Note: the PDK is modified. The flow below ran on ASAP7 with modified .lib files, in which the cells' delays, pin capacitances and power were randomly rescaled. The results are therefore not those of the original ASAP7. The other PDK files (.lef, .gds, wire RC) are unchanged.

File: src/rtl/tinyalu_arbiter_if.sv
// tinyalu_arbiter_if: requester command/response bus plus TinyALU pin bundle.
// Latency: none; this is wiring only.
// Backpressure: req_ready gates commands; responses and ALU pins carry none.
//
// Signals:
//   req_valid/req_ready  per-requester command handshake (ready is one-hot)
//   req_a/req_b/req_op   packed operands (8 bits each) and opcodes (3 bits each)
//   rsp_valid            one-hot, one-cycle response strobe
//   rsp_result/rsp_error result and error flag for the strobed requester
//   alu_*                TinyALU pins: a, b, op, start out; done, result in
// Modports: slave = arbiter side, master = requesters + ALU side.
interface tinyalu_arbiter_if #(
   parameter int NUM_REQ = 4
);
   logic [NUM_REQ-1:0]   req_valid;
   logic [NUM_REQ-1:0]   req_ready;
   logic [8*NUM_REQ-1:0] req_a;
   logic [8*NUM_REQ-1:0] req_b;
   logic [3*NUM_REQ-1:0] req_op;
   logic [NUM_REQ-1:0]   rsp_valid;
   logic [15:0]          rsp_result;
   logic                 rsp_error;
   logic [7:0]           alu_a;
   logic [7:0]           alu_b;
   logic [2:0]           alu_op;
   logic                 alu_start;
   logic                 alu_done;
   logic [15:0]          alu_result;

   modport slave (
      input  req_valid, req_a, req_b, req_op, alu_done, alu_result,
      output req_ready, rsp_valid, rsp_result, rsp_error,
             alu_a, alu_b, alu_op, alu_start
   );

   modport master (
      output req_valid, req_a, req_b, req_op, alu_done, alu_result,
      input  req_ready, rsp_valid, rsp_result, rsp_error,
             alu_a, alu_b, alu_op, alu_start
   );
endinterface

File: src/rtl/tinyalu_arbiter.sv
// tinyalu_arbiter: round-robin sharing of one TinyALU among NUM_REQ requesters.
// Latency: ALU ops respond on the edge alu_done is sampled; no_op/illegal respond one cycle after accept.
// Backpressure: req_ready only in IDLE; responses are never stalled.
//
// Ports:
//   clk      core clock, all logic on posedge
//   reset_n  asynchronous active-low reset; drops every output to 0 at once
//   bus      tinyalu_arbiter_if.slave (requester handshake, responses, ALU pins)
//   busy     high whenever the FSM is not in IDLE
module tinyalu_arbiter #(
   parameter int NUM_REQ = 4,
   parameter int TIMEOUT = 16
) (
   input  logic             clk,
   input  logic             reset_n,
   tinyalu_arbiter_if.slave bus,
   output logic             busy
);
   localparam int PW = $clog2(NUM_REQ);
   localparam int CW = $clog2(TIMEOUT + 1);

   typedef enum logic [1:0] {
      IDLE  = 2'd0,
      ISSUE = 2'd1,
      RESP  = 2'd2
   } state_t;

   state_t               state_q, state_d;
   logic [PW-1:0]        ptr_q, ptr_d;
   logic [PW-1:0]        owner_q, owner_d;
   logic [CW-1:0]        cnt_q, cnt_d;
   logic [7:0]           alu_a_q, alu_a_d;
   logic [7:0]           alu_b_q, alu_b_d;
   logic [2:0]           alu_op_q, alu_op_d;
   logic                 alu_start_q, alu_start_d;
   logic [NUM_REQ-1:0]   rsp_valid_q, rsp_valid_d;
   logic [15:0]          rsp_result_q, rsp_result_d;
   logic                 rsp_error_q, rsp_error_d;

   logic                 win_found;
   logic [PW-1:0]        win_idx;
   logic [7:0]           win_a;
   logic [7:0]           win_b;
   logic [2:0]           win_op;
   logic [NUM_REQ-1:0]   grant;

   // Round-robin search starting at the pointer, wrapping modulo NUM_REQ
   // (NUM_REQ need not be a power of two, hence the explicit modulo).
   always_comb begin
      int idx;
      idx       = 0;
      win_found = 1'b0;
      win_idx   = '0;
      for (int i = 0; i < NUM_REQ; i++) begin
         idx = (int'(ptr_q) + i) % NUM_REQ;
         if (!win_found && bus.req_valid[PW'(idx)]) begin
            win_found = 1'b1;
            win_idx   = PW'(idx);
         end
      end
   end

   // Operand mux for the winner.
   always_comb begin
      win_a = '0;
      win_b = '0;
      win_op = '0;
      for (int i = 0; i < NUM_REQ; i++) begin
         if (PW'(i) == win_idx) begin
            win_a  = bus.req_a[8*i +: 8];
            win_b  = bus.req_b[8*i +: 8];
            win_op = bus.req_op[3*i +: 3];
         end
      end
   end

   // Ready is gated by reset_n so it reads 0 while reset is held even
   // though the FSM already sits in IDLE.
   always_comb begin
      grant = '0;
      if (reset_n && state_q == IDLE && win_found) begin
         grant[win_idx] = 1'b1;
      end
   end

   always_comb begin
      state_d      = state_q;
      ptr_d        = ptr_q;
      owner_d      = owner_q;
      cnt_d        = cnt_q;
      alu_a_d      = alu_a_q;
      alu_b_d      = alu_b_q;
      alu_op_d     = alu_op_q;
      alu_start_d  = alu_start_q;
      rsp_valid_d  = '0;
      rsp_result_d = '0;
      rsp_error_d  = 1'b0;

      case (state_q)
         IDLE: begin
            if (win_found) begin
               owner_d = win_idx;
               cnt_d   = '0;
               case (win_op)
                  3'b001, 3'b010, 3'b011, 3'b100: begin
                     state_d     = ISSUE;
                     alu_start_d = 1'b1;
                     alu_a_d     = win_a;
                     alu_b_d     = win_b;
                     alu_op_d    = win_op;
                  end
                  default: begin
                     // no_op answers cleanly; 101..111 answer with error.
                     state_d              = RESP;
                     rsp_valid_d[win_idx] = 1'b1;
                     rsp_error_d          = (win_op != 3'b000);
                  end
               endcase
            end
         end

         ISSUE: begin
            // done is checked first so a done on the last watchdog cycle wins.
            if (bus.alu_done) begin
               state_d              = RESP;
               rsp_valid_d[owner_q] = 1'b1;
               rsp_result_d         = bus.alu_result;
            end else if (cnt_q == CW'(TIMEOUT - 1)) begin
               state_d              = RESP;
               rsp_valid_d[owner_q] = 1'b1;
               rsp_error_d          = 1'b1;
            end else begin
               cnt_d = cnt_q + CW'(1);
            end
            if (state_d == RESP) begin
               alu_start_d = 1'b0;
               alu_a_d     = '0;
               alu_b_d     = '0;
               alu_op_d    = '0;
            end
         end

         RESP: begin
            state_d = IDLE;
            ptr_d   = (owner_q == PW'(NUM_REQ - 1)) ? '0 : owner_q + PW'(1);
         end

         default: state_d = IDLE;
      endcase
   end

   always_ff @(posedge clk or negedge reset_n) begin
      if (!reset_n) begin
         state_q      <= IDLE;
         ptr_q        <= '0;
         owner_q      <= '0;
         cnt_q        <= '0;
         alu_a_q      <= '0;
         alu_b_q      <= '0;
         alu_op_q     <= '0;
         alu_start_q  <= 1'b0;
         rsp_valid_q  <= '0;
         rsp_result_q <= '0;
         rsp_error_q  <= 1'b0;
      end else begin
         state_q      <= state_d;
         ptr_q        <= ptr_d;
         owner_q      <= owner_d;
         cnt_q        <= cnt_d;
         alu_a_q      <= alu_a_d;
         alu_b_q      <= alu_b_d;
         alu_op_q     <= alu_op_d;
         alu_start_q  <= alu_start_d;
         rsp_valid_q  <= rsp_valid_d;
         rsp_result_q <= rsp_result_d;
         rsp_error_q  <= rsp_error_d;
      end
   end

   assign bus.req_ready  = grant;
   assign bus.rsp_valid  = rsp_valid_q;
   assign bus.rsp_result = rsp_result_q;
   assign bus.rsp_error  = rsp_error_q;
   assign bus.alu_a      = alu_a_q;
   assign bus.alu_b      = alu_b_q;
   assign bus.alu_op     = alu_op_q;
   assign bus.alu_start  = alu_start_q;
   assign busy           = (state_q != IDLE);

endmodule

File: src/flat_wrapper.sv
// flat-port wrapper written by rule: the top's interface ports become plain ports
module tinyalu_arbiter_flat 
#(
   parameter int NUM_REQ = 4,
   parameter int TIMEOUT = 16
)
  (clk, reset_n, busy, bus_req_valid, bus_req_a, bus_req_b, bus_req_op, bus_alu_done, bus_alu_result, bus_req_ready, bus_rsp_valid, bus_rsp_result, bus_rsp_error, bus_alu_a, bus_alu_b, bus_alu_op, bus_alu_start);
  tinyalu_arbiter_if #(.NUM_REQ(NUM_REQ)) bus_i ();
  input  logic clk;
  input  logic reset_n;
  output logic busy;
  input wire logic [$bits(bus_i.req_valid)-1:0] bus_req_valid;
  input wire logic [$bits(bus_i.req_a)-1:0] bus_req_a;
  input wire logic [$bits(bus_i.req_b)-1:0] bus_req_b;
  input wire logic [$bits(bus_i.req_op)-1:0] bus_req_op;
  input wire logic [$bits(bus_i.alu_done)-1:0] bus_alu_done;
  input wire logic [$bits(bus_i.alu_result)-1:0] bus_alu_result;
  output wire logic [$bits(bus_i.req_ready)-1:0] bus_req_ready;
  output wire logic [$bits(bus_i.rsp_valid)-1:0] bus_rsp_valid;
  output wire logic [$bits(bus_i.rsp_result)-1:0] bus_rsp_result;
  output wire logic [$bits(bus_i.rsp_error)-1:0] bus_rsp_error;
  output wire logic [$bits(bus_i.alu_a)-1:0] bus_alu_a;
  output wire logic [$bits(bus_i.alu_b)-1:0] bus_alu_b;
  output wire logic [$bits(bus_i.alu_op)-1:0] bus_alu_op;
  output wire logic [$bits(bus_i.alu_start)-1:0] bus_alu_start;
  assign bus_i.req_valid = bus_req_valid;
  assign bus_i.req_a = bus_req_a;
  assign bus_i.req_b = bus_req_b;
  assign bus_i.req_op = bus_req_op;
  assign bus_i.alu_done = bus_alu_done;
  assign bus_i.alu_result = bus_alu_result;
  assign bus_req_ready = bus_i.req_ready;
  assign bus_rsp_valid = bus_i.rsp_valid;
  assign bus_rsp_result = bus_i.rsp_result;
  assign bus_rsp_error = bus_i.rsp_error;
  assign bus_alu_a = bus_i.alu_a;
  assign bus_alu_b = bus_i.alu_b;
  assign bus_alu_op = bus_i.alu_op;
  assign bus_alu_start = bus_i.alu_start;
  tinyalu_arbiter #(.NUM_REQ(NUM_REQ), .TIMEOUT(TIMEOUT)) u_core (.clk(clk), .reset_n(reset_n), .bus(bus_i), .busy(busy));
endmodule
File: config.mk
export PLATFORM = asap7
export DESIGN_NAME = tinyalu_arbiter_flat
export DESIGN_NICKNAME = d
export VERILOG_FILES = /design/src/rtl/tinyalu_arbiter_if.sv /design/src/rtl/tinyalu_arbiter.sv /design/src/flat_wrapper.sv
export SDC_FILE = /design/constraint.sdc
export NUM_CORES = 1
export LEC_CHECK = 0
export ABC_AREA = 1
export BUFFER_PORTS_ARGS = -buffer_cell BUFx2_ASAP7_75t_R
export CAP_MARGIN = 10
export CORE_UTILIZATION = 40
export CORNER = WC
export CTS_CLUSTER_SIZE = 28
export DETAILED_ROUTE_END_ITERATION = 12
export PLACE_DENSITY = 0.7
export SYNTH_ARGS = -nofsm -noshare
export SYNTH_HDL_FRONTEND = slang
export SYNTH_SLANG_ARGS = --single-unit
export WC_NLDM_LIB_FILES = /design/modified/asap7sc7p5t_AO_RVT_SS_nldm_211120.lib /design/modified/asap7sc7p5t_INVBUF_RVT_SS_nldm_220122.lib /design/modified/asap7sc7p5t_OA_RVT_SS_nldm_211120.lib /design/modified/asap7sc7p5t_SIMPLE_RVT_SS_nldm_211120.lib /design/modified/asap7sc7p5t_SEQ_RVT_SS_nldm_220123.lib
File: constraint.sdc
# times in ps, capacitances in fF
create_clock -name clk -period 460 [get_ports clk]
set_input_delay 92 -clock clk [delete_from_list [all_inputs] [get_ports clk]]
set_output_delay 92 -clock clk [all_outputs]
set_load 1 [all_outputs]
File: asap7_excerpts/config.mk
# From asap7/config.mk (excerpt)
# A value set with ?= is a default, which the design's own settings replace.
export DONT_USE_CELLS          = *x1p*_ASAP7* *xp*_ASAP7*
export DONT_USE_CELLS          += SDF* ICG*
export PLACE_DENSITY ?= 0.60
export MIN_ROUTING_LAYER       ?= M2
export MIN_CLK_ROUTING_LAYER   ?= M4
export MAX_ROUTING_LAYER       ?= M7
File: asap7_excerpts/tech.lef
# From asap7/lef/asap7_tech_1x_201209.lef (excerpt)
LAYER M1
  TYPE ROUTING ;
  DIRECTION VERTICAL ;
  PITCH 0.036 ;
  WIDTH 0.018 ;
END M1
LAYER M2
  TYPE ROUTING ;
  DIRECTION HORIZONTAL ;
  WIDTH 0.018 ;
  PITCH 0.045 0.036 ;
END M2
LAYER M3
  TYPE ROUTING ;
  DIRECTION VERTICAL ;
  PITCH 0.036 ;
  WIDTH 0.018 ;
END M3
LAYER M4
  TYPE ROUTING ;
  DIRECTION HORIZONTAL ;
  PITCH 0.048 ;
  WIDTH 0.024 ;
END M4
LAYER M5
  TYPE ROUTING ;
  DIRECTION VERTICAL ;
  PITCH 0.048 ;
  WIDTH 0.024 ;
END M5
LAYER M6
  TYPE ROUTING ;
  DIRECTION HORIZONTAL ;
  PITCH 0.064 ;
  WIDTH 0.032 ;
END M6
LAYER M7
  TYPE ROUTING ;
  DIRECTION VERTICAL ;
  PITCH 0.064 ;
  WIDTH 0.032 ;
  TYPE ROUTING ;
  DIRECTION VERTICAL ;
END M7
# From asap7/lef/asap7sc7p5t_28_R_1x_220121a.lef (excerpt)
SITE asap7sc7p5t
  CLASS CORE ;
  SIZE 0.054 BY 0.270 ;
END asap7sc7p5t
File: asap7_excerpts/setRC.tcl
# From asap7/setRC.tcl (excerpt)
# kohm/um and fF/um, for estimates until the routed wires are extracted.
set_layer_rc -layer M2 -resistance 4.62311E-02 -capacitance 1.84542E-01
set_layer_rc -layer M3 -resistance 3.63251E-02 -capacitance 1.53955E-01
set_layer_rc -layer M4 -resistance 2.03083E-02 -capacitance 1.89434E-01
set_layer_rc -layer M5 -resistance 1.93005E-02 -capacitance 1.71593E-01
set_layer_rc -layer M6 -resistance 1.18619E-02 -capacitance 1.76146E-01
set_layer_rc -layer M7 -resistance 1.25311E-02 -capacitance 1.47030E-01
set_wire_rc -signal -resistance 3.23151E-02 -capacitance 1.73323E-01
set_wire_rc -clock -resistance 5.13971E-02 -capacitance 1.44549E-01
File: asap7_excerpts/modified/cells.lib
/* modified .lib (not the original values) */
/* Excerpt of the modified library that the flow read. It holds, for a selection of cell families,
   the type with the most instances after synthesis of the first run. It also covers part of the
   worst setup path after synthesis of the first run. Some of that path's arcs have their delay
   table, with only the index points near the path's slews and loads. Where several tables fit an
   arc's edges, the slowest sets its delay; tables that set no delay on this path are left out.
   Further tables are examples, with their first few index points only. All files have the units and
   conditions of the first. Everything else is left out. */
/* /design/modified/asap7sc7p5t_AO_RVT_SS_nldm_211120.lib (modified) */
library (asap7sc7p5t_AO_RVT_SS_nldm_211120) {
  delay_model : table_lookup;
  capacitive_load_unit (1,ff);
  leakage_power_unit : "1pW";
  time_unit : "1ps";
  voltage_unit : "1V";
  input_threshold_pct_fall : 50;
  input_threshold_pct_rise : 50;
  nom_voltage : 0.63;
  output_threshold_pct_fall : 50;
  output_threshold_pct_rise : 50;
  slew_lower_threshold_pct_fall : 10;
  slew_lower_threshold_pct_rise : 10;
  slew_upper_threshold_pct_fall : 90;
  slew_upper_threshold_pct_rise : 90;
  lu_table_template (delay_template_7x7_x1) {
    variable_1 : input_net_transition;
    variable_2 : total_output_net_capacitance;
  }
  power_lut_template (power_template_7x7_x1) {
    variable_1 : input_transition_time;
    variable_2 : total_output_net_capacitance;
  }
  cell (AOI211x1_ASAP7_75t_R) {
    area : 0.17496;
    pin (Y) {
      direction : output;
      function : "(!A1 * !B * !C) + (!A2 * !B * !C)";
      timing () {
        related_pin : "C";
        timing_sense : negative_unate;
        timing_type : combinational;
        when : "(!A1 * A2 * !B)";
        cell_rise (delay_template_7x7_x1) {
          index_1 ("20, 40");
          index_2 ("2.88, 5.76");
          values ( \
            "30.1097, 49.3604", \
            "34.0757, 53.1364" \
          );
        }
      }
    }
    pin (A1) {
      direction : input;
      capacitance : 0.699873;
    }
    pin (A2) {
      direction : input;
      capacitance : 0.775433;
    }
    pin (B) {
      direction : input;
      capacitance : 0.754507;
    }
    pin (C) {
      direction : input;
      capacitance : 0.832056;
    }
  }
  cell (AOI21x1_ASAP7_75t_R) {
    area : 0.11664;
    leakage_power () {
      value : 723.508;
    }
    pin (Y) {
      direction : output;
      function : "(!A1 * !B) + (!A2 * !B)";
      timing () {
        related_pin : "A2";
        timing_sense : negative_unate;
        timing_type : combinational;
        cell_fall (delay_template_7x7_x1) {
          index_1 ("10, 20, 40, 80");
          index_2 ("2.88, 5.76");
          values ( \
            "15.2097, 24.019", \
            "17.0881, 25.9227", \
            "20.757, 29.6493", \
            "26.5807, 36.808" \
          );
        }
      }
      internal_power () {
        related_pin : "B";
        when : "(!A1 * !A2)";
        rise_power (power_template_7x7_x1) {
          index_1 ("5, 10, 20");
          index_2 ("0.36, 0.72");
          values ( \
            "0.154502, 0.156394", \
            "0.151839, 0.152843", \
            "0.148766, 0.149754" \
          );
        }
      }
    }
    pin (A1) {
      direction : input;
      capacitance : 0.947094;
    }
    pin (A2) {
      direction : input;
      capacitance : 0.814524;
    }
    pin (B) {
      direction : input;
      capacitance : 0.981042;
    }
  }
}
/* /design/modified/asap7sc7p5t_INVBUF_RVT_SS_nldm_220122.lib (modified) */
library (asap7sc7p5t_INVBUF_RVT_SS_nldm_211120) {
  lu_table_template (delay_template_7x7_x1) {
    variable_1 : input_net_transition;
    variable_2 : total_output_net_capacitance;
  }
  power_lut_template (power_template_7x7_x1) {
    variable_1 : input_transition_time;
    variable_2 : total_output_net_capacitance;
  }
  cell (BUFx6f_ASAP7_75t_R) {
    area : 0.1458;
    leakage_power () {
      value : 2432.82;
    }
    pin (Y) {
      direction : output;
      function : "A";
      timing () {
        related_pin : "A";
        timing_sense : positive_unate;
        timing_type : combinational;
        cell_rise (delay_template_7x7_x1) {
          index_1 ("40, 80");
          index_2 ("5.76, 11.52");
          values ( \
            "28.0369, 33.2418", \
            "35.3353, 40.6141" \
          );
        }
      }
    }
    pin (A) {
      direction : input;
      capacitance : 1.43263;
    }
  }
  cell (INVx1_ASAP7_75t_R) {
    area : 0.04374;
    leakage_power () {
      value : 346.507;
    }
    pin (Y) {
      direction : output;
      function : "!A";
      internal_power () {
        related_pin : "A";
        rise_power (power_template_7x7_x1) {
          index_1 ("5, 10, 20");
          index_2 ("0.72, 1.44, 2.88");
          values ( \
            "0.0747852, 0.0759396, 0.0767603", \
            "0.0726473, 0.0742929, 0.0752603", \
            "0.0701977, 0.0713354, 0.0725478" \
          );
        }
      }
    }
    pin (A) {
      direction : input;
      capacitance : 0.625067;
    }
  }
  cell (INVx2_ASAP7_75t_R) {
    area : 0.05832;
    pin (Y) {
      direction : output;
      function : "!A";
      timing () {
        related_pin : "A";
        timing_sense : negative_unate;
        timing_type : combinational;
        cell_fall (delay_template_7x7_x1) {
          index_1 ("10, 20, 40");
          index_2 ("1.44, 2.88");
          values ( \
            "6.34049, 8.71047", \
            "8.48823, 11.2533", \
            "11.4485, 15.2978" \
          );
        }
      }
    }
    pin (A) {
      direction : input;
      capacitance : 1.19811;
    }
  }
}
/* /design/modified/asap7sc7p5t_OA_RVT_SS_nldm_211120.lib (modified) */
library (asap7sc7p5t_OA_RVT_SS_nldm_211120) {
  lu_table_template (delay_template_7x7_x1) {
    variable_1 : input_net_transition;
    variable_2 : total_output_net_capacitance;
  }
  cell (OA21x2_ASAP7_75t_R) {
    area : 0.10206;
    leakage_power () {
      value : 1123.06;
    }
    pin (Y) {
      direction : output;
      function : "(A1 * B) + (A2 * B)";
      timing () {
        related_pin : "A1";
        timing_sense : positive_unate;
        timing_type : combinational;
        cell_rise (delay_template_7x7_x1) {
          index_1 ("5, 10, 20");
          index_2 ("1.44, 2.88, 5.76");
          values ( \
            "26.2717, 31.3196, 40.1301", \
            "27.6037, 32.6586, 41.472", \
            "30.6072, 35.638, 44.4581" \
          );
        }
      }
    }
    pin (A1) {
      direction : input;
      capacitance : 0.615606;
    }
    pin (A2) {
      direction : input;
      capacitance : 0.651509;
    }
    pin (B) {
      direction : input;
      capacitance : 0.63793;
    }
  }
}
/* /design/modified/asap7sc7p5t_SIMPLE_RVT_SS_nldm_211120.lib (modified) */
library (asap7sc7p5t_SIMPLE_RVT_SS_nldm_211120) {
  lu_table_template (delay_template_7x7_x1) {
    variable_1 : input_net_transition;
    variable_2 : total_output_net_capacitance;
  }
  cell (AND3x1_ASAP7_75t_R) {
    area : 0.08748;
    leakage_power () {
      value : 1040.38;
    }
    pin (Y) {
      direction : output;
      function : "(A * B * C)";
      timing () {
        related_pin : "A";
        timing_sense : positive_unate;
        timing_type : combinational;
        cell_rise (delay_template_7x7_x1) {
          index_1 ("5, 10, 20");
          index_2 ("0.72, 1.44, 2.88");
          values ( \
            "26.214, 30.9827, 39.2558", \
            "27.2035, 31.9441, 40.2408", \
            "29.4717, 34.2262, 42.5171" \
          );
        }
      }
    }
    pin (A) {
      direction : input;
      capacitance : 0.625482;
    }
    pin (B) {
      direction : input;
      capacitance : 0.582692;
    }
    pin (C) {
      direction : input;
      capacitance : 0.581791;
    }
  }
  cell (NAND2x1_ASAP7_75t_R) {
    area : 0.08748;
    leakage_power () {
      value : 703.731;
    }
    pin (Y) {
      direction : output;
      function : "(!A) + (!B)";
    }
    pin (A) {
      direction : input;
      capacitance : 1.02664;
    }
    pin (B) {
      direction : input;
      capacitance : 1.02613;
    }
  }
  cell (NAND2x2_ASAP7_75t_R) {
    area : 0.1458;
    pin (Y) {
      direction : output;
      function : "(!A) + (!B)";
      timing () {
        related_pin : "B";
        timing_sense : negative_unate;
        timing_type : combinational;
        cell_rise (delay_template_7x7_x1) {
          index_1 ("10, 20, 40");
          index_2 ("1.44, 2.88");
          values ( \
            "13.5212, 18.2285", \
            "16.8211, 21.3712", \
            "22.1054, 28.0986" \
          );
        }
      }
    }
    pin (A) {
      direction : input;
      capacitance : 1.98825;
    }
    pin (B) {
      direction : input;
      capacitance : 2.12115;
    }
  }
  cell (NOR2x1_ASAP7_75t_R) {
    area : 0.08748;
    leakage_power () {
      value : 1082.02;
    }
    pin (Y) {
      direction : output;
      function : "(!A * !B)";
    }
    pin (A) {
      direction : input;
      capacitance : 1.13765;
    }
    pin (B) {
      direction : input;
      capacitance : 1.15634;
    }
  }
  cell (NOR2x2_ASAP7_75t_R) {
    area : 0.1458;
    pin (Y) {
      direction : output;
      function : "(!A * !B)";
      timing () {
        related_pin : "B";
        timing_sense : negative_unate;
        timing_type : combinational;
        cell_fall (delay_template_7x7_x1) {
          index_1 ("5, 10, 20, 40, 80");
          index_2 ("1.44, 2.88");
          values ( \
            "8.24472, 11.1916", \
            "9.60936, 12.5925", \
            "12.4887, 15.5394", \
            "16.6112, 20.7924", \
            "22.453, 28.2902" \
          );
        }
      }
    }
    pin (A) {
      direction : input;
      capacitance : 2.19026;
    }
    pin (B) {
      direction : input;
      capacitance : 2.33194;
    }
  }
  cell (OR2x2_ASAP7_75t_R) {
    area : 0.08748;
    leakage_power () {
      value : 1593.63;
    }
    pin (Y) {
      direction : output;
      function : "(A) + (B)";
      timing () {
        related_pin : "A";
        timing_sense : positive_unate;
        timing_type : combinational;
        cell_rise (delay_template_7x7_x1) {
          index_1 ("5, 10, 20");
          index_2 ("1.44, 2.88");
          values ( \
            "16.4329, 19.7755", \
            "17.6192, 20.9586", \
            "19.8668, 23.1977" \
          );
        }
      }
    }
    pin (A) {
      direction : input;
      capacitance : 0.591292;
    }
    pin (B) {
      direction : input;
      capacitance : 0.608526;
    }
  }
  cell (TIEHIx1_ASAP7_75t_R) {
    area : 0.04374;
    leakage_power () {
      value : 0.733538;
    }
    pin (H) {
      direction : output;
      function : "1";
    }
  }
  cell (XOR2x2_ASAP7_75t_R) {
    area : 0.16038;
    leakage_power () {
      value : 2271.16;
    }
    pin (Y) {
      direction : output;
      function : "(A * !B) + (!A * B)";
      timing () {
        related_pin : "A";
        timing_sense : positive_unate;
        timing_type : combinational;
        when : "!B";
        cell_rise (delay_template_7x7_x1) {
          index_1 ("5, 10, 20");
          index_2 ("1.44, 2.88, 5.76");
          values ( \
            "25.5933, 30.3238, 38.4745", \
            "26.7218, 31.4422, 39.5871", \
            "28.6659, 33.3861, 41.5179" \
          );
        }
      }
    }
    pin (A) {
      direction : input;
      capacitance : 0.762529;
    }
    pin (B) {
      direction : input;
      capacitance : 0.81104;
    }
  }
}
/* /design/modified/asap7sc7p5t_SEQ_RVT_SS_nldm_220123.lib (modified) */
library (asap7sc7p5t_SEQ_RVT_SS_nldm_220123) {
  lu_table_template (delay_template_7x7) {
    variable_1 : input_net_transition;
    variable_2 : total_output_net_capacitance;
  }
  power_lut_template (passive_power_template_7x1) {
    variable_1 : input_transition_time;
  }
  cell (DFFASRHQNx1_ASAP7_75t_R) {
    area : 0.37908;
    leakage_power () {
      value : 1721.89;
    }
    pin (QN) {
      direction : output;
      function : "IQN";
      timing () {
        related_pin : "CLK";
        timing_sense : non_unate;
        timing_type : rising_edge;
        cell_rise (delay_template_7x7) {
          index_1 ("5, 10");
          index_2 ("0.72, 1.44, 2.88");
          values ( \
            "41.4761, 45.948, 53.3634", \
            "42.4892, 46.9692, 54.3825" \
          );
        }
      }
    }
    pin (CLK) {
      direction : input;
      capacitance : 0.412283;
      internal_power () {
        when : "(!D * !RESETN * !SETN * !QN)";
        rise_power (passive_power_template_7x1) {
          index_1 ("5, 10");
          values ( \
            "0.167692, 0.16645" \
          );
        }
      }
    }
    pin (D) {
      direction : input;
      capacitance : 0.50142;
    }
    pin (RESETN) {
      direction : input;
      capacitance : 0.668824;
    }
    pin (SETN) {
      direction : input;
      capacitance : 0.975089;
    }
    ff (IQN,IQNN) {
      clear : "!SETN";
      clocked_on : "CLK";
      next_state : "!D";
      preset : "!RESETN";
    }
  }
}
The following results are with the modified .lib, not the original.
; Word-level counts from Yosys, hierarchy flattened
; Cells that the tools add are included.
[classes]
addsub = 5
order_cmp = 8
n_eq_ne = 17
muxes = 75
reduce_logical = 19
[ops]
columns = cell, count
row1 = $mux W8, 13
row2 = $mux W16, 2
row3 = $pmux W8 S2, 2
row4 = $mux W1, 21
row5 = $mux W3, 7
row6 = $mux W2, 10
row7 = $mux W4, 5
row8 = $lt A2 B4 Y1 const B, 4
row9 = $mux W5, 3
row10 = $pmux W5 S2, 1
row11 = $bmux W1 S2, 4
row12 = $pmux W4 S2, 1
row13 = $reduce_and A4 Y1, 2
row14 = $logic_and A1 B1 Y1, 7
row15 = $eq A2 B2 Y1 const B, 3
row16 = $eq A3 B2 Y1 const B, 2
row17 = $lt A2 B3 Y1 const B, 2
row18 = $ne A2 B2 Y1 const B, 3
row19 = $pmux W3 S2, 1
row20 = $add A5 B1 Y5 const B, 1
row21 = $eq A5 B4 Y1 const B, 1
row22 = $add A2 B1 Y2 const B, 2
row23 = $add A2 B2 Y2 const B, 2
row24 = $demux W1 S2, 2
row25 = 15 further kinds, 23
[totals]
reg_bits = 52
input_bits = 99
out_inout_bits = 46
elab_cells = 135

; Longest topological paths before layout
; Gate-level depths: netlist of the first run.
[depth]
ltp_word = 23
ltp_mapped = 20
mapped_depth_nobuf = 18

; Least setup slack after synthesis of the first run
; Ideal clock, no wire load.
[synth_path]
kind = input-to-reg
from = in bus_req_valid[0]
to = reg u_core.alu_a_q[4] (netlist: u_core.bus.alu_a[4])
setup_ps = 19.0
arrival_ps = 429.7
t_required_ps = 441.0
slack_ps = 11.2
cell_stages = 18
n_path_buf = 2
cell_sequence = INVx1 > NAND2x1 > AOI22x1 > INVx3 > NOR2x2 > NAND2x1 > AOI21x1 > AOI211x1 > BUFx6f > AOI22x1 > NAND2x2 > INVx1 > AOI21x1 > INVx2 > AOI21x1 > NOR2x2 > BUFx6f > AOI21x1
[synth_between]
elab_chain_len = 22
elab_cells_between_ends = 49
classes_between = eq/ne (9) / mux (31) / reduce/logical (9)
[synth_rtl]
columns = element, line_no
row1 = start: declaration, flat_wrapper.sv:12  ; input wire logic [$bits(bus_i.req_valid)-1:0] bus_req_valid;
row2 = $bmux W1 S2, tinyalu_arbiter.sv:56  ; if (!win_found && bus.req_valid[PW'(idx)]) begin
row3 = $mux W1 (implied by the code) (2 in a row), tinyalu_arbiter.sv:56
row4 = $mux W1, tinyalu_arbiter.sv:56
row5 = $logic_not A1 Y1, tinyalu_arbiter.sv:56
row6 = $logic_and A1 B1 Y1, tinyalu_arbiter.sv:56
row7 = $mux W1, tinyalu_arbiter.sv:56
row8 = $logic_not A1 Y1, tinyalu_arbiter.sv:56
row9 = $logic_and A1 B1 Y1, tinyalu_arbiter.sv:56
row10 = [2 not listed], n/a
row11 = $logic_and A1 B1 Y1, tinyalu_arbiter.sv:56
row12 = $mux W2, tinyalu_arbiter.sv:56
row13 = $logic_not A2 Y1, tinyalu_arbiter.sv:69  ; if (PW'(i) == win_idx) begin
row14 = $mux W3 (4 in a row), tinyalu_arbiter.sv:69
row15 = $eq A3 B1 Y1 (tied with other cells), tinyalu_arbiter.sv:104  ; case (win_op)
row16 = $reduce_or A4 Y1, tinyalu_arbiter.sv:104
row17 = $ne A2 B2 Y1 (no line), n/a
row18 = $reduce_and A4 Y1 (no line), n/a
row19 = end signal: assignment, tinyalu_arbiter.sv:170  ; alu_a_q <= alu_a_d;
row20 = end: declaration, tinyalu_arbiter.sv:32  ; logic [7:0] alu_a_q, alu_a_d;
; Several ways; a longest one is shown, not always the timed one. The select of a mux whose other input is x is not followed.
; A chain may end at the register's enable or synchronous reset.

; Worst setup path after layout of the first run
[layout_path]
from = reg u_core.ptr_q[0]
to = out bus_req_ready[3]
[layout_between]
elab_chain_len = 18
elab_cells_between_ends = 36
classes_between = add/sub (3) / order compare (2) / mux (23) / reduce/logical (8)
[layout_rtl]
columns = element, line_no
row1 = start: declaration, tinyalu_arbiter.sv:29  ; logic [PW-1:0] ptr_q, ptr_d;
row2 = start signal: assignment, tinyalu_arbiter.sv:167  ; ptr_q <= ptr_d;
row3 = "parallel branches: the longest is 17 deep, another holds $add A2 B1 Y2", n/a
row4 = $mux W4 *, tinyalu_arbiter.sv:81  ; if (reset_n && state_q == IDLE && win_found) begin
row5 = end: declaration, flat_wrapper.sv:18  ; output wire logic [$bits(bus_i.req_ready)-1:0] bus_req_ready;
; Every way passes the cells marked *. The select of a mux whose other input is x is not followed.

; Use of the excerpt's cells after synthesis of the first run
[synth_cells_by_type]
columns = lib_cell, count, total_area_um2
row1 = INVx1, 91, 3.980
row2 = AOI21x1, 72, 8.398
row3 = DFFASRHQNx1, 52, 19.712
row4 = AND3x1, 33, 2.887
row5 = NAND2x1, 22, 1.925
row6 = BUFx6f, 9, 1.312
row7 = OR2x2, 7, 0.612
row8 = INVx2, 7, 0.408
row9 = AOI211x1, 5, 0.875
row10 = OA21x2, 4, 0.408
row11 = NOR2x1, 4, 0.350
row12 = XOR2x2, 2, 0.321
row13 = NOR2x2, 2, 0.292
row14 = NAND2x2, 1, 0.146
row15 = TIEHIx1, 1, 0.044
row16 = types not in the excerpt (13), 81, 9.827
row17 = total, 393, 51.497

; Cell delays on the worst setup path before layout of the first run
; Ideal clock, no wire load.
[synth_path_start]
kind = input-to-reg
port_arrival_ps = 92.0
[synth_arcs]
columns = lib_cell, arc, edge_in_out, input_transition_ps, fanout, output_load_fF, cell_delay_ps, t_out_ps
row1 = INVx1, A -> Y, rise -> fall, 0.0, 2, 2.05, 8.5, 100.5
row2 = NAND2x1, B -> Y, fall -> rise, 15.2, 2, 1.86, 22.2, 122.8
row3 = AOI22x1, B1 -> Y, rise -> fall, 35.1, 2, 2.34, 19.5, 142.2
row4 = INVx3, A -> Y, fall -> rise, 25.6, 3, 3.89, 13.7, 155.9
row5 = NOR2x2, B -> Y, rise -> fall, 16.9, 3, 2.64, 14.1, 170.0
row6 = NAND2x1, B -> Y, fall -> rise, 22.4, 1, 0.81, 17.9, 188.0
row7 = AOI21x1, A2 -> Y, rise -> fall, 21.4, 3, 3.00, 17.7, 205.7
row8 = AOI211x1, C -> Y, fall -> rise, 25.9, 3, 3.33, 34.3, 239.9
row9 = BUFx6f, A -> Y, rise -> rise, 58.7, 10, 8.83, 34.2, 274.2
row10 = AOI22x1, A1 -> Y, rise -> fall, 21.7, 1, 2.12, 15.3, 289.5
row11 = NAND2x2, B -> Y, fall -> rise, 26.3, 3, 1.81, 19.8, 309.3
row12 = INVx1, A -> Y, rise -> fall, 24.1, 1, 0.98, 10.6, 319.9
row13 = AOI21x1, B -> Y, fall -> rise, 10.8, 1, 1.20, 13.9, 333.8
row14 = INVx2, A -> Y, rise -> fall, 19.8, 3, 2.55, 10.6, 344.4
row15 = AOI21x1, A1 -> Y, fall -> rise, 11.2, 2, 3.53, 24.0, 368.4
row16 = NOR2x2, B -> Y, rise -> fall, 42.3, 2, 2.86, 21.2, 389.5
row17 = BUFx6f, A -> Y, fall -> fall, 24.3, 10, 9.72, 28.9, 418.5
row18 = AOI21x1, A1 -> Y, fall -> rise, 18.2, 1, 0.50, 11.3, 429.7
[synth_path_end]
arrival_ps = 429.7
t_required_ps = 441.0
slack_ps = 11.2

The following results are with the modified .lib, not the original.
==> flow_summary.json, run 1 <==
{
  "status": "finished with violations",
  "violations": "setup timing",
  "tns_ps": -314,
  "fp.dieW_um": 13.3,
  "synth_area_leader_cell": "DFFASRHQNx1",
  "relSlewSlack_pct": 58.7,
  "drt_iter0_drc": 53,
  "syn_inst": 393,
  "synth.top_cell.area_share_pct": 38.3,
  "die_y_um": 13.3,
  "rows": 41,
  "cp_common_cell": "AOI21x1",
  "drtPass1Iterations": 4,
  "clock.fmax_mhz": 2060,
  "ys_seq_area_share_pct": 38.3,
  "ant_nets": 0,
  "crit_required_ps": 368,
  "critical_path.startpoint_type": "flip-flop",
  "crit_slowest_cell": "DFFASRHQNx1",
  "clock-sinks": 52,
  "grt.overflow.total": 0,
  "max_stage_delay_ps": 61,
  "core_area_um2": 125,
  "grt_pass1_vias": 4272,
  "layout.nets": 719,
  "final.setup_skew_ps": 4.72,
  "cts_tree": "built",
  "tightest_slew_ps": 132,
  "synthDistinctLibCells": 28,
  "finalMaxSlewViolations": 0,
  "pre_cts_ws_ps": -27.0,
  "track_usage_pct": 8.88,
  "vias": 4336,
  "crit_fanout": 8,
  "synth.avg_cell_area_um2": 0.131,
  "grt_max_degree": 26,
  "gp_congestion": 0.529,
  "r2r-start": "u_core.ptr_q[0]",
  "syn_area_um2": 51.5,
  "grt_pass1_wl_mm": 2.03,
  "worstPathCellList": "BUFx6f > XOR2x2 > AOI21x1 > OR2x2 > INVx3 > NAND2x1 > AOI21x1 > INVx2 > AOI21x1 > BUFx3 > AND3x1 > BUFx3",
  "cp.arrival_ps": 394,
  "wire_per_inst_um": 1.85,
  "drive_above_1_share_pct": 37.7,
  "timing.final.crit_share_pct": 106,
  "area_delta_synth_final_pct": 34.4,
  "yosysWarnings": 1,
  "synth.area.top_cells": "DFFASRHQNx1 (38%), AOI21x1 (16%), AOI22x1 (11%), INVx1 (7.7%), AND3x1 (5.6%)",
  "end_kind": "output port",
  "drcViolationCount": 0,
  "reg2reg_depth": 19,
  "rsz0062_at_grt": "yes",
  "io_pins": 145,
  "min_period_ps": 486,
  "timing.final.hold_violations": 0,
  "numCtsBuffers": 5,
  "path_clk_slew_ps": 32,
  "setup_violations": 24,
  "ys_seq_elements": 52,
  "hold_class": "in -> async",
  "cts_buffer_depth": 2,
  "viasPerCell": 6.17,
  "clk_latency_ps": 65,
  "initial_core_util_pct": 41.2,
  "critPathKind": "reg -> out",
  "dieArea_um2": 178,
  "dp_hpwl_mm": 1.06,
  "startpoint": "u_core.ptr_q[0]",
  "max-cap-violations": 0,
  "io_buffers": 144,
  "cts_root_buf": "BUFx4",
  "diodes": 0,
  "cts-htree-levels": 2,
  "routed_wl_mm": 1.30,
  "layout_setup_ws_ps": -26.1,
  "final.fill_count": 680
}
## metrics by stage
step	utilization (%)	area [µm²]	hold slack, ps	std cells
detailed placement	53.6	66.9	45.1	681
CTS	55.2	68.9	32.7	700
global placement	53.6	66.9	42.7	681
global route	55.4	69.2	31.6	703
floorplan	-	53.7	41.6	444
finish	55.4	69.2	34.9	703
## worst paths after layout
path / endpoint / slack (ps)
max: bus_req_ready[3] / -26
min reg2reg: u_core.cnt_q[4] / 44
min: u_core.owner_q[1] / 35
max reg2reg: u_core.bus.alu_a[7] / -14
max in group asynchronous: u_core.bus.alu_b[0] / 332
min in group clk: u_core.cnt_q[4] / 44
## sequential cells by signal (all words and copies together), names as in the netlist
signal	flops
u_core.cnt_q	5
u_core.bus.alu_a	8
u_core.owner_q	2
u_core.bus.rsp_valid	4
u_core.bus.alu_op	3
u_core.bus.alu_b	8
u_core.state_q	2
u_core.bus.alu_start	1
u_core.bus.rsp_result	16
u_core.bus.rsp_error	1
u_core.ptr_q	2
## cell usage after synthesis
cell type,instances
TIEHIx1,1
OR3x1,3
NAND2x2,1
INVx3,1
AO22x1,1
AND3x1,33
OA21x2,4
XOR2x2,2
AO21x1,12
OR2x2,7
NOR2x2,2
OAI21x1,1
INVx1,91
AND3x4,1
BUFx6f,9
NAND2x1,22
INVx2,7
NOR2x1,4
AOI21x1,72
AND2x2,10
XNOR2x1,1
AOI211x1,5
OR4x1,1
AO31x2,1
BUFx2,9
BUFx12f,1
AOI22x1,39
DFFASRHQNx1,52
## final cells by class
cell class	count	area [µm²]	area share, %
clock buffer	7	0.744	1.07
clock inverter	1	0.0875	0.126
inverter	99	4.51	6.51
multi-input combinational	222	25.2	36.4
sequential	52	19.7	28.5
tap	82	2.39	3.45
tie	52	2.27	3.29
timing repair buffer	188	14.3	20.7
## repair_timing
action,4_1_cts,5_1_grt
setup endpoints to repair,24,31
gates cloned,2,0
setup buffers,9,3
pin swaps,6,6
hold buffers,0,0
gates resized for setup,17,2
## cell usage in the layout (no fill, tap or decap), types with 2 or more instances in the layout
| cell type | instances |
|---|---|
| DFFASRHQNx1 | 52 |
| NAND2x1 | 20 |
| AOI211x1 | 5 |
| AOI22x1 | 39 |
| AND3x1 | 33 |
| XOR2x2 | 2 |
| NAND2x2 | 3 |
| NOR2x2 | 2 |
| BUFx4f | 2 |
| BUFx6f | 6 |
| OR2x2 | 7 |
| BUFx4 | 5 |
| AO21x1 | 12 |
| OA21x2 | 4 |
| INVx3 | 4 |
| AOI21x1 | 72 |
| OR3x1 | 3 |
| AND2x2 | 10 |
| INVx1 | 91 |
| NOR2x1 | 4 |
| TIEHIx1 | 52 |
| BUFx2 | 170 |
| INVx2 | 4 |
| BUFx3 | 11 |
## metal layers
layer	GRT usage, %	wire (µm)	up-vias
M5	3.57	83	0
M4	2.64	130	77
M6	0	0	0
M2	19.4	471	2269
M1	-	-	1680
M7	0	0	-
M3	18.0	616	310
## cell families after synthesis
kind of cell / share of synthesized area [%]
AO/OA/AOI/OAI: 32.8
XOR/XNOR: 0.963
AND/OR/NAND/NOR: 14.9
flip-flops: 38.3
other: 0.0849
buffers and inverters: 13.0
## critical path, delay by kind of cell (launching register included)
family / cells / cell delay [ps]
flops: 1 / 61
xor+xnor: 1 / 40
compound gates: 3 / 52
simple gates: 3 / 73
buf+inv: 5 / 98
Power of run 1 is not shown: default switching activity piles up to over one toggle a cycle in this logic, so the estimate is an artifact.
==> run 2, diff against run 1 <==
--- a/config.mk
+++ b/config.mk
@@ -12,7 +12,7 @@
 export CORNER = WC
 export CTS_CLUSTER_SIZE = 28
 export DETAILED_ROUTE_END_ITERATION = 12
-export PLACE_DENSITY = 0.7
+export PLACE_DENSITY = 0.69
 export SYNTH_ARGS = -nofsm -noshare
 export SYNTH_HDL_FRONTEND = slang
 export SYNTH_SLANG_ARGS = --single-unit
==> constraint.sdc (replaced) <==
# times in ps, capacitances in fF
create_clock -name clk -period 460 [get_ports clk]
set_input_delay 23 -clock clk [delete_from_list [all_inputs] [get_ports clk]]
set_output_delay 23 -clock clk [all_outputs]
set_load 1 [all_outputs]
The following results are with the modified .lib, not the original.
==> flow_summary.json, run 2 (synthesis gave the netlist of run 1 again) <==
{
  "routed_wl_mm": 1.39,
  "layout.nets": 813,
  "fin_area_um2": 76.2,
  "whs_ps": 6.85,
  "tns_ps": -2.21,
  "io_buffers": 144,
  "ff2ff_setup_slack_ps": -1,
  "clk_latency_ps": 67,
  "final.setup_skew_ps": 4.77,
  "setup_violations": 4,
  "die_y_um": 13.3,
  "reg2reg_depth": 17,
  "cts_root_buf": "BUFx4",
  "wl_m2_um": 472,
  "relSlewSlack_pct": 46.7,
  "gp_congestion": 0.544,
  "numCtsBuffers": 5,
  "min_period_ps": 461,
  "finalMaxSlewViolations": 0,
  "clock-sinks": 52,
  "final_common_cell": "BUFx2",
  "grt_pass1_vias": 4596,
  "rows": 41,
  "io_pins": 145,
  "final.fill_count": 636,
  "cpLargestDelayFamily": "simple AND/OR/NAND/NOR gates",
  "initial_core_util_pct": 41.2,
  "cts_tree": "built",
  "cts_buffer_depth": 2,
  "drtPass1Iterations": 3,
  "core_area_um2": 125,
  "fin_cells": 797,
  "cp.arrival_ps": 510,
  "grt_pass1_wl_mm": 2.18,
  "crit_slowest_cell": "DFFASRHQNx1",
  "drive_above_1_share_pct": 45.6,
  "cts-htree-levels": 2,
  "track_usage_pct": 9.39,
  "grt.overflow.total": 0,
  "post_dp_cell_area_um2": 66.2,
  "cp_common_cell": "AOI21x1",
  "rsz0062_at_grt": "yes",
  "critPathKind": "reg -> reg",
  "r2r-start": "u_core.ptr_q[0]",
  "status": "finished with violations",
  "wl_m4_um": 129,
  "timing.final.crit_share_pct": 100,
  "r2r_end": "u_core.bus.alu_a[0]",
  "violations": "setup timing",
  "path_clk_slew_ps": 35,
  "crit_required_ps": 509,
  "drt_iter0_drc": 74,
  "area_delta_synth_final_pct": 48.0,
  "largest_reg_flops": 16,
  "ant_nets": 0,
  "crit_fanout": 8,
  "viasPerCell": 6.05,
  "end_kind": "flip-flop",
  "grt_max_degree": 31,
  "mostFrequentLayoutCells": "BUFx2 (269), INVx1 (91), AOI21x1 (72)",
  "vias": 4824,
  "path_buf_inv": 6,
  "timing.final.hold_violations": 0,
  "dieArea_um2": 178,
  "layout_setup_ws_ps": -1.13,
  "max-cap-violations": 0,
  "max_stage_delay_ps": 59,
  "wire_per_inst_um": 1.74,
  "dr_wl_m3_um": 689,
  "worstPathCellList": "BUFx6f > XOR2x2 > AOI21x1 > OR2x2 > INVx3 > AND3x4 > INVx2 > AOI21x1 > AOI22x1 > NAND2x1 > INVx1 > AOI21x1 > INVx2 > AOI21x1 > NOR2x2 > BUFx6f > AOI21x1",
  "drcViolationCount": 0,
  "critical_path.startpoint_type": "flip-flop",
  "dp_hpwl_mm": 1.01,
  "fp.dieW_um": 13.3,
  "diodes": 0,
  "clock.fmax_mhz": 2170,
  "placedCellCount": 671,
  "tightest_slew_ps": 171,
  "hold_class": "in -> async"
}
run 2: final cells by class:
cell class / instances / area [µm²] / area share, %
timing repair buffer: 282 / 21.3 / 27.9
clock inverter: 3 / 0.496 / 0.650
tie: 52 / 2.27 / 2.98
clock buffer: 5 / 0.510 / 0.669
multi-input combinational: 222 / 25.0 / 32.9
tap: 82 / 2.39 / 3.14
sequential: 52 / 19.7 / 25.9
inverter: 99 / 4.49 / 5.89
run 2: what timing repair did:
item	in CTS	in global routing
setup endpoints to repair	14	29
resized for setup	14	6
gates cloned	0	2
pin swaps	3	4
endpoints found under the hold margin	57	0
setup buffers	3	21
hold buffers	92	0
run 2: worst max-delay path by stage:
stage	depth (start not counted)	slack, ps	endpoint	from
floorplan	19	11	u_core.bus.alu_a[4]	u_core.ptr_q[0]
global placement	18	12	u_core.bus.alu_b[6]	u_core.ptr_q[0]
detailed placement	18	0.1	u_core.bus.alu_a[0]	u_core.ptr_q[0]
CTS	17	0.3	u_core.bus.alu_a[0]	u_core.ptr_q[0]
global route	18	-20	u_core.bus.alu_a[0]	u_core.ptr_q[0]
finish	17	-1	u_core.bus.alu_a[0]	u_core.ptr_q[0]
run 2: per-stage QoR:
stage | utilization (%) | setup slack [ps]
6_report | 61.0 | -1.13
5_1_grt | 61.0 | -20.4
4_1_cts | 59.6 | 0.289
3_5_place_dp | 53.0 | 0.110
3_3_place_gp | 53.0 | 11.7
2_1_floorplan | - | 11.3
run 2: per-layer routing:
| metal | global-route usage (%) | part of all wire, % | up-vias |
|---|---|---|---|
| M1 | - | - | 1868 |
| M4 | 2.28 | 9.3 | 94 |
| M5 | 3.87 | 6.8 | 0 |
| M2 | 20.0 | 34 | 2543 |
| M3 | 19.8 | 50 | 319 |
| M6 | 0 | 0 | 0 |
| M7 | 0 | 0 | - |
Power of run 2 is left out for the same reason.
==> run 3, diff against run 2 <==
--- a/config.mk
+++ b/config.mk
@@ -13,6 +13,7 @@
 export CTS_CLUSTER_SIZE = 28
 export DETAILED_ROUTE_END_ITERATION = 12
 export PLACE_DENSITY = 0.69
+export SETUP_SLACK_MARGIN = 30.0
 export SYNTH_ARGS = -nofsm -noshare
 export SYNTH_HDL_FRONTEND = slang
 export SYNTH_SLANG_ARGS = --single-unit
The following results are with the modified .lib, not the original.
==> flow_summary.json, run 3 (synthesis gave the netlist of run 1 again) <==
{
  "drtPass1Iterations": 4,
  "hold_class": "in -> reg",
  "hold_start": "bus_alu_result[7]",
  "layout.nets": 820,
  "fp.dieW_um": 13.3,
  "final.fill_count": 656,
  "fin_cells": 804,
  "min_period_ps": 458,
  "max-cap-violations": 0,
  "status": "complete, no violations",
  "track_usage_pct": 9.49,
  "initial_core_util_pct": 41.2,
  "grt_max_degree": 37,
  "io_buffers": 144,
  "drive_above_1_share_pct": 46.4,
  "wl_m4_um": 107,
  "cts_buffer_depth": 2,
  "die_y_um": 13.3,
  "grt.overflow.total": 0,
  "vias": 4776,
  "rows": 41,
  "r2r-start": "u_core.ptr_q[0]",
  "diodes": 0,
  "clock.fmax_mhz": 2180,
  "area_delta_synth_final_pct": 48.7,
  "tightest_slew_ps": 181,
  "timing.final.hold_violations": 0,
  "numCtsBuffers": 5,
  "placedCellCount": 674,
  "utilization_pct": 61.3,
  "viasPerCell": 5.94,
  "startpoint": "u_core.ptr_q[0]",
  "dieArea_um2": 178,
  "setup_violations": 0,
  "timing.final.crit_share_pct": 99.6,
  "grt_pass1_wl_mm": 2.20,
  "post_dp_cell_area_um2": 66.3,
  "drt_iter0_drc": 44,
  "grt_pass1_vias": 4754,
  "crit_fanout": 10,
  "ant_nets": 0,
  "final.setup_skew_ps": 4.05,
  "gp_congestion": 0.536,
  "critPathKind": "reg -> reg",
  "cts_tree": "built",
  "final_common_cell": "BUFx2",
  "routed_wl_mm": 1.40,
  "largest_reg_flops": 16,
  "end_kind": "flip-flop",
  "wl_m2_um": 433,
  "io_pins": 145,
  "drcViolationCount": 0,
  "cts-htree-levels": 2,
  "mostFrequentLayoutCells": "BUFx2 (272), INVx1 (92), AOI21x1 (72)",
  "crit_required_ps": 509,
  "dr_wl_m3_um": 739,
  "fin_area_um2": 76.6,
  "relSlewSlack_pct": 43.5,
  "finalMaxSlewViolations": 0,
  "path_clk_slew_ps": 32,
  "critical_path.startpoint_type": "flip-flop",
  "cp.arrival_ps": 507,
  "clk_latency_ps": 65,
  "wire_per_inst_um": 1.75,
  "rsz0062_at_grt": "yes",
  "clock-sinks": 52,
  "core_area_um2": 125,
  "cts_root_buf": "BUFx4",
  "dp_hpwl_mm": 1.03
}
[run 3: repair_timing]
item	in CTS	in global routing
setup buffers	10	13
setup endpoints to repair	31	31
cloned	0	1
pin swaps	9	8
endpoints found under the hold margin	48	3
hold buffers	95	3
resized for setup	22	6
[run 3: worst max-delay path, cell delays in order (launching register included)]
cell	delay (ps)
DFFASRHQNx1	60
BUFx3	31
XOR2x2	41
AOI21x1	11
OR2x2	30
INVx3	12
NAND2x1	14
AOI21x1	23
AOI211x1	30
AOI22x1	33
NAND2x2	20
OR3x1	39
AOI21x1	25
NOR2x2	22
BUFx6f	30
AOI21x1	13
[run 3: path summary, 6_finish.rpt]
check                      cells after the start  slack (ps)                        to
max                                           15           2       u_core.bus.alu_a[1]
min                                            3           2  u_core.bus.rsp_result[7]
max reg2reg                                   15           2       u_core.bus.alu_a[1]
min reg2reg                                    1          44           u_core.cnt_q[4]
max in group asynchronous                      4         312       u_core.bus.alu_b[4]
min in group asynchronous                      3          14  u_core.bus.rsp_result[2]
[run 3: stage by stage]
step	hold WS (ps)	TNS, ps	worst slack (ps)
2_1_floorplan	7.46	0	12.2
3_3_place_gp	43.6	-8.43	-0.936
3_5_place_dp	44.4	-169	-10.2
4_1_cts	0.210	-45.0	-3.84
5_1_grt	0.470	-425	-18.7
6_report	2.22	0	1.93
[run 3: layer usage]
layer | track usage (%) | part of all wire (%) | up-vias
M3 | 21.1 | 53 | 297
M5 | 4.92 | 8.8 | 0
M4 | 2.22 | 7.6 | 107
M7 | 0 | 0 | -
M6 | 0 | 0 | 0
M1 | - | - | 1882
M2 | 18.0 | 31 | 2490
[run 3: layout make-up]
cell class | count | area, µm² | share of cell area, %
clock inverter | 3 | 0.219 | 0.286
timing repair buffer | 288 | 21.6 | 28.2
multi-input combinational | 222 | 25.2 | 32.9
sequential | 52 | 19.7 | 25.7
tap | 82 | 2.39 | 3.12
timing repair inverter | 1 | 0.0875 | 0.114
tie | 52 | 2.27 | 2.97
inverter | 99 | 4.53 | 5.92
clock buffer | 5 | 0.510 | 0.667
Power of run 3 is left out for the same reason.
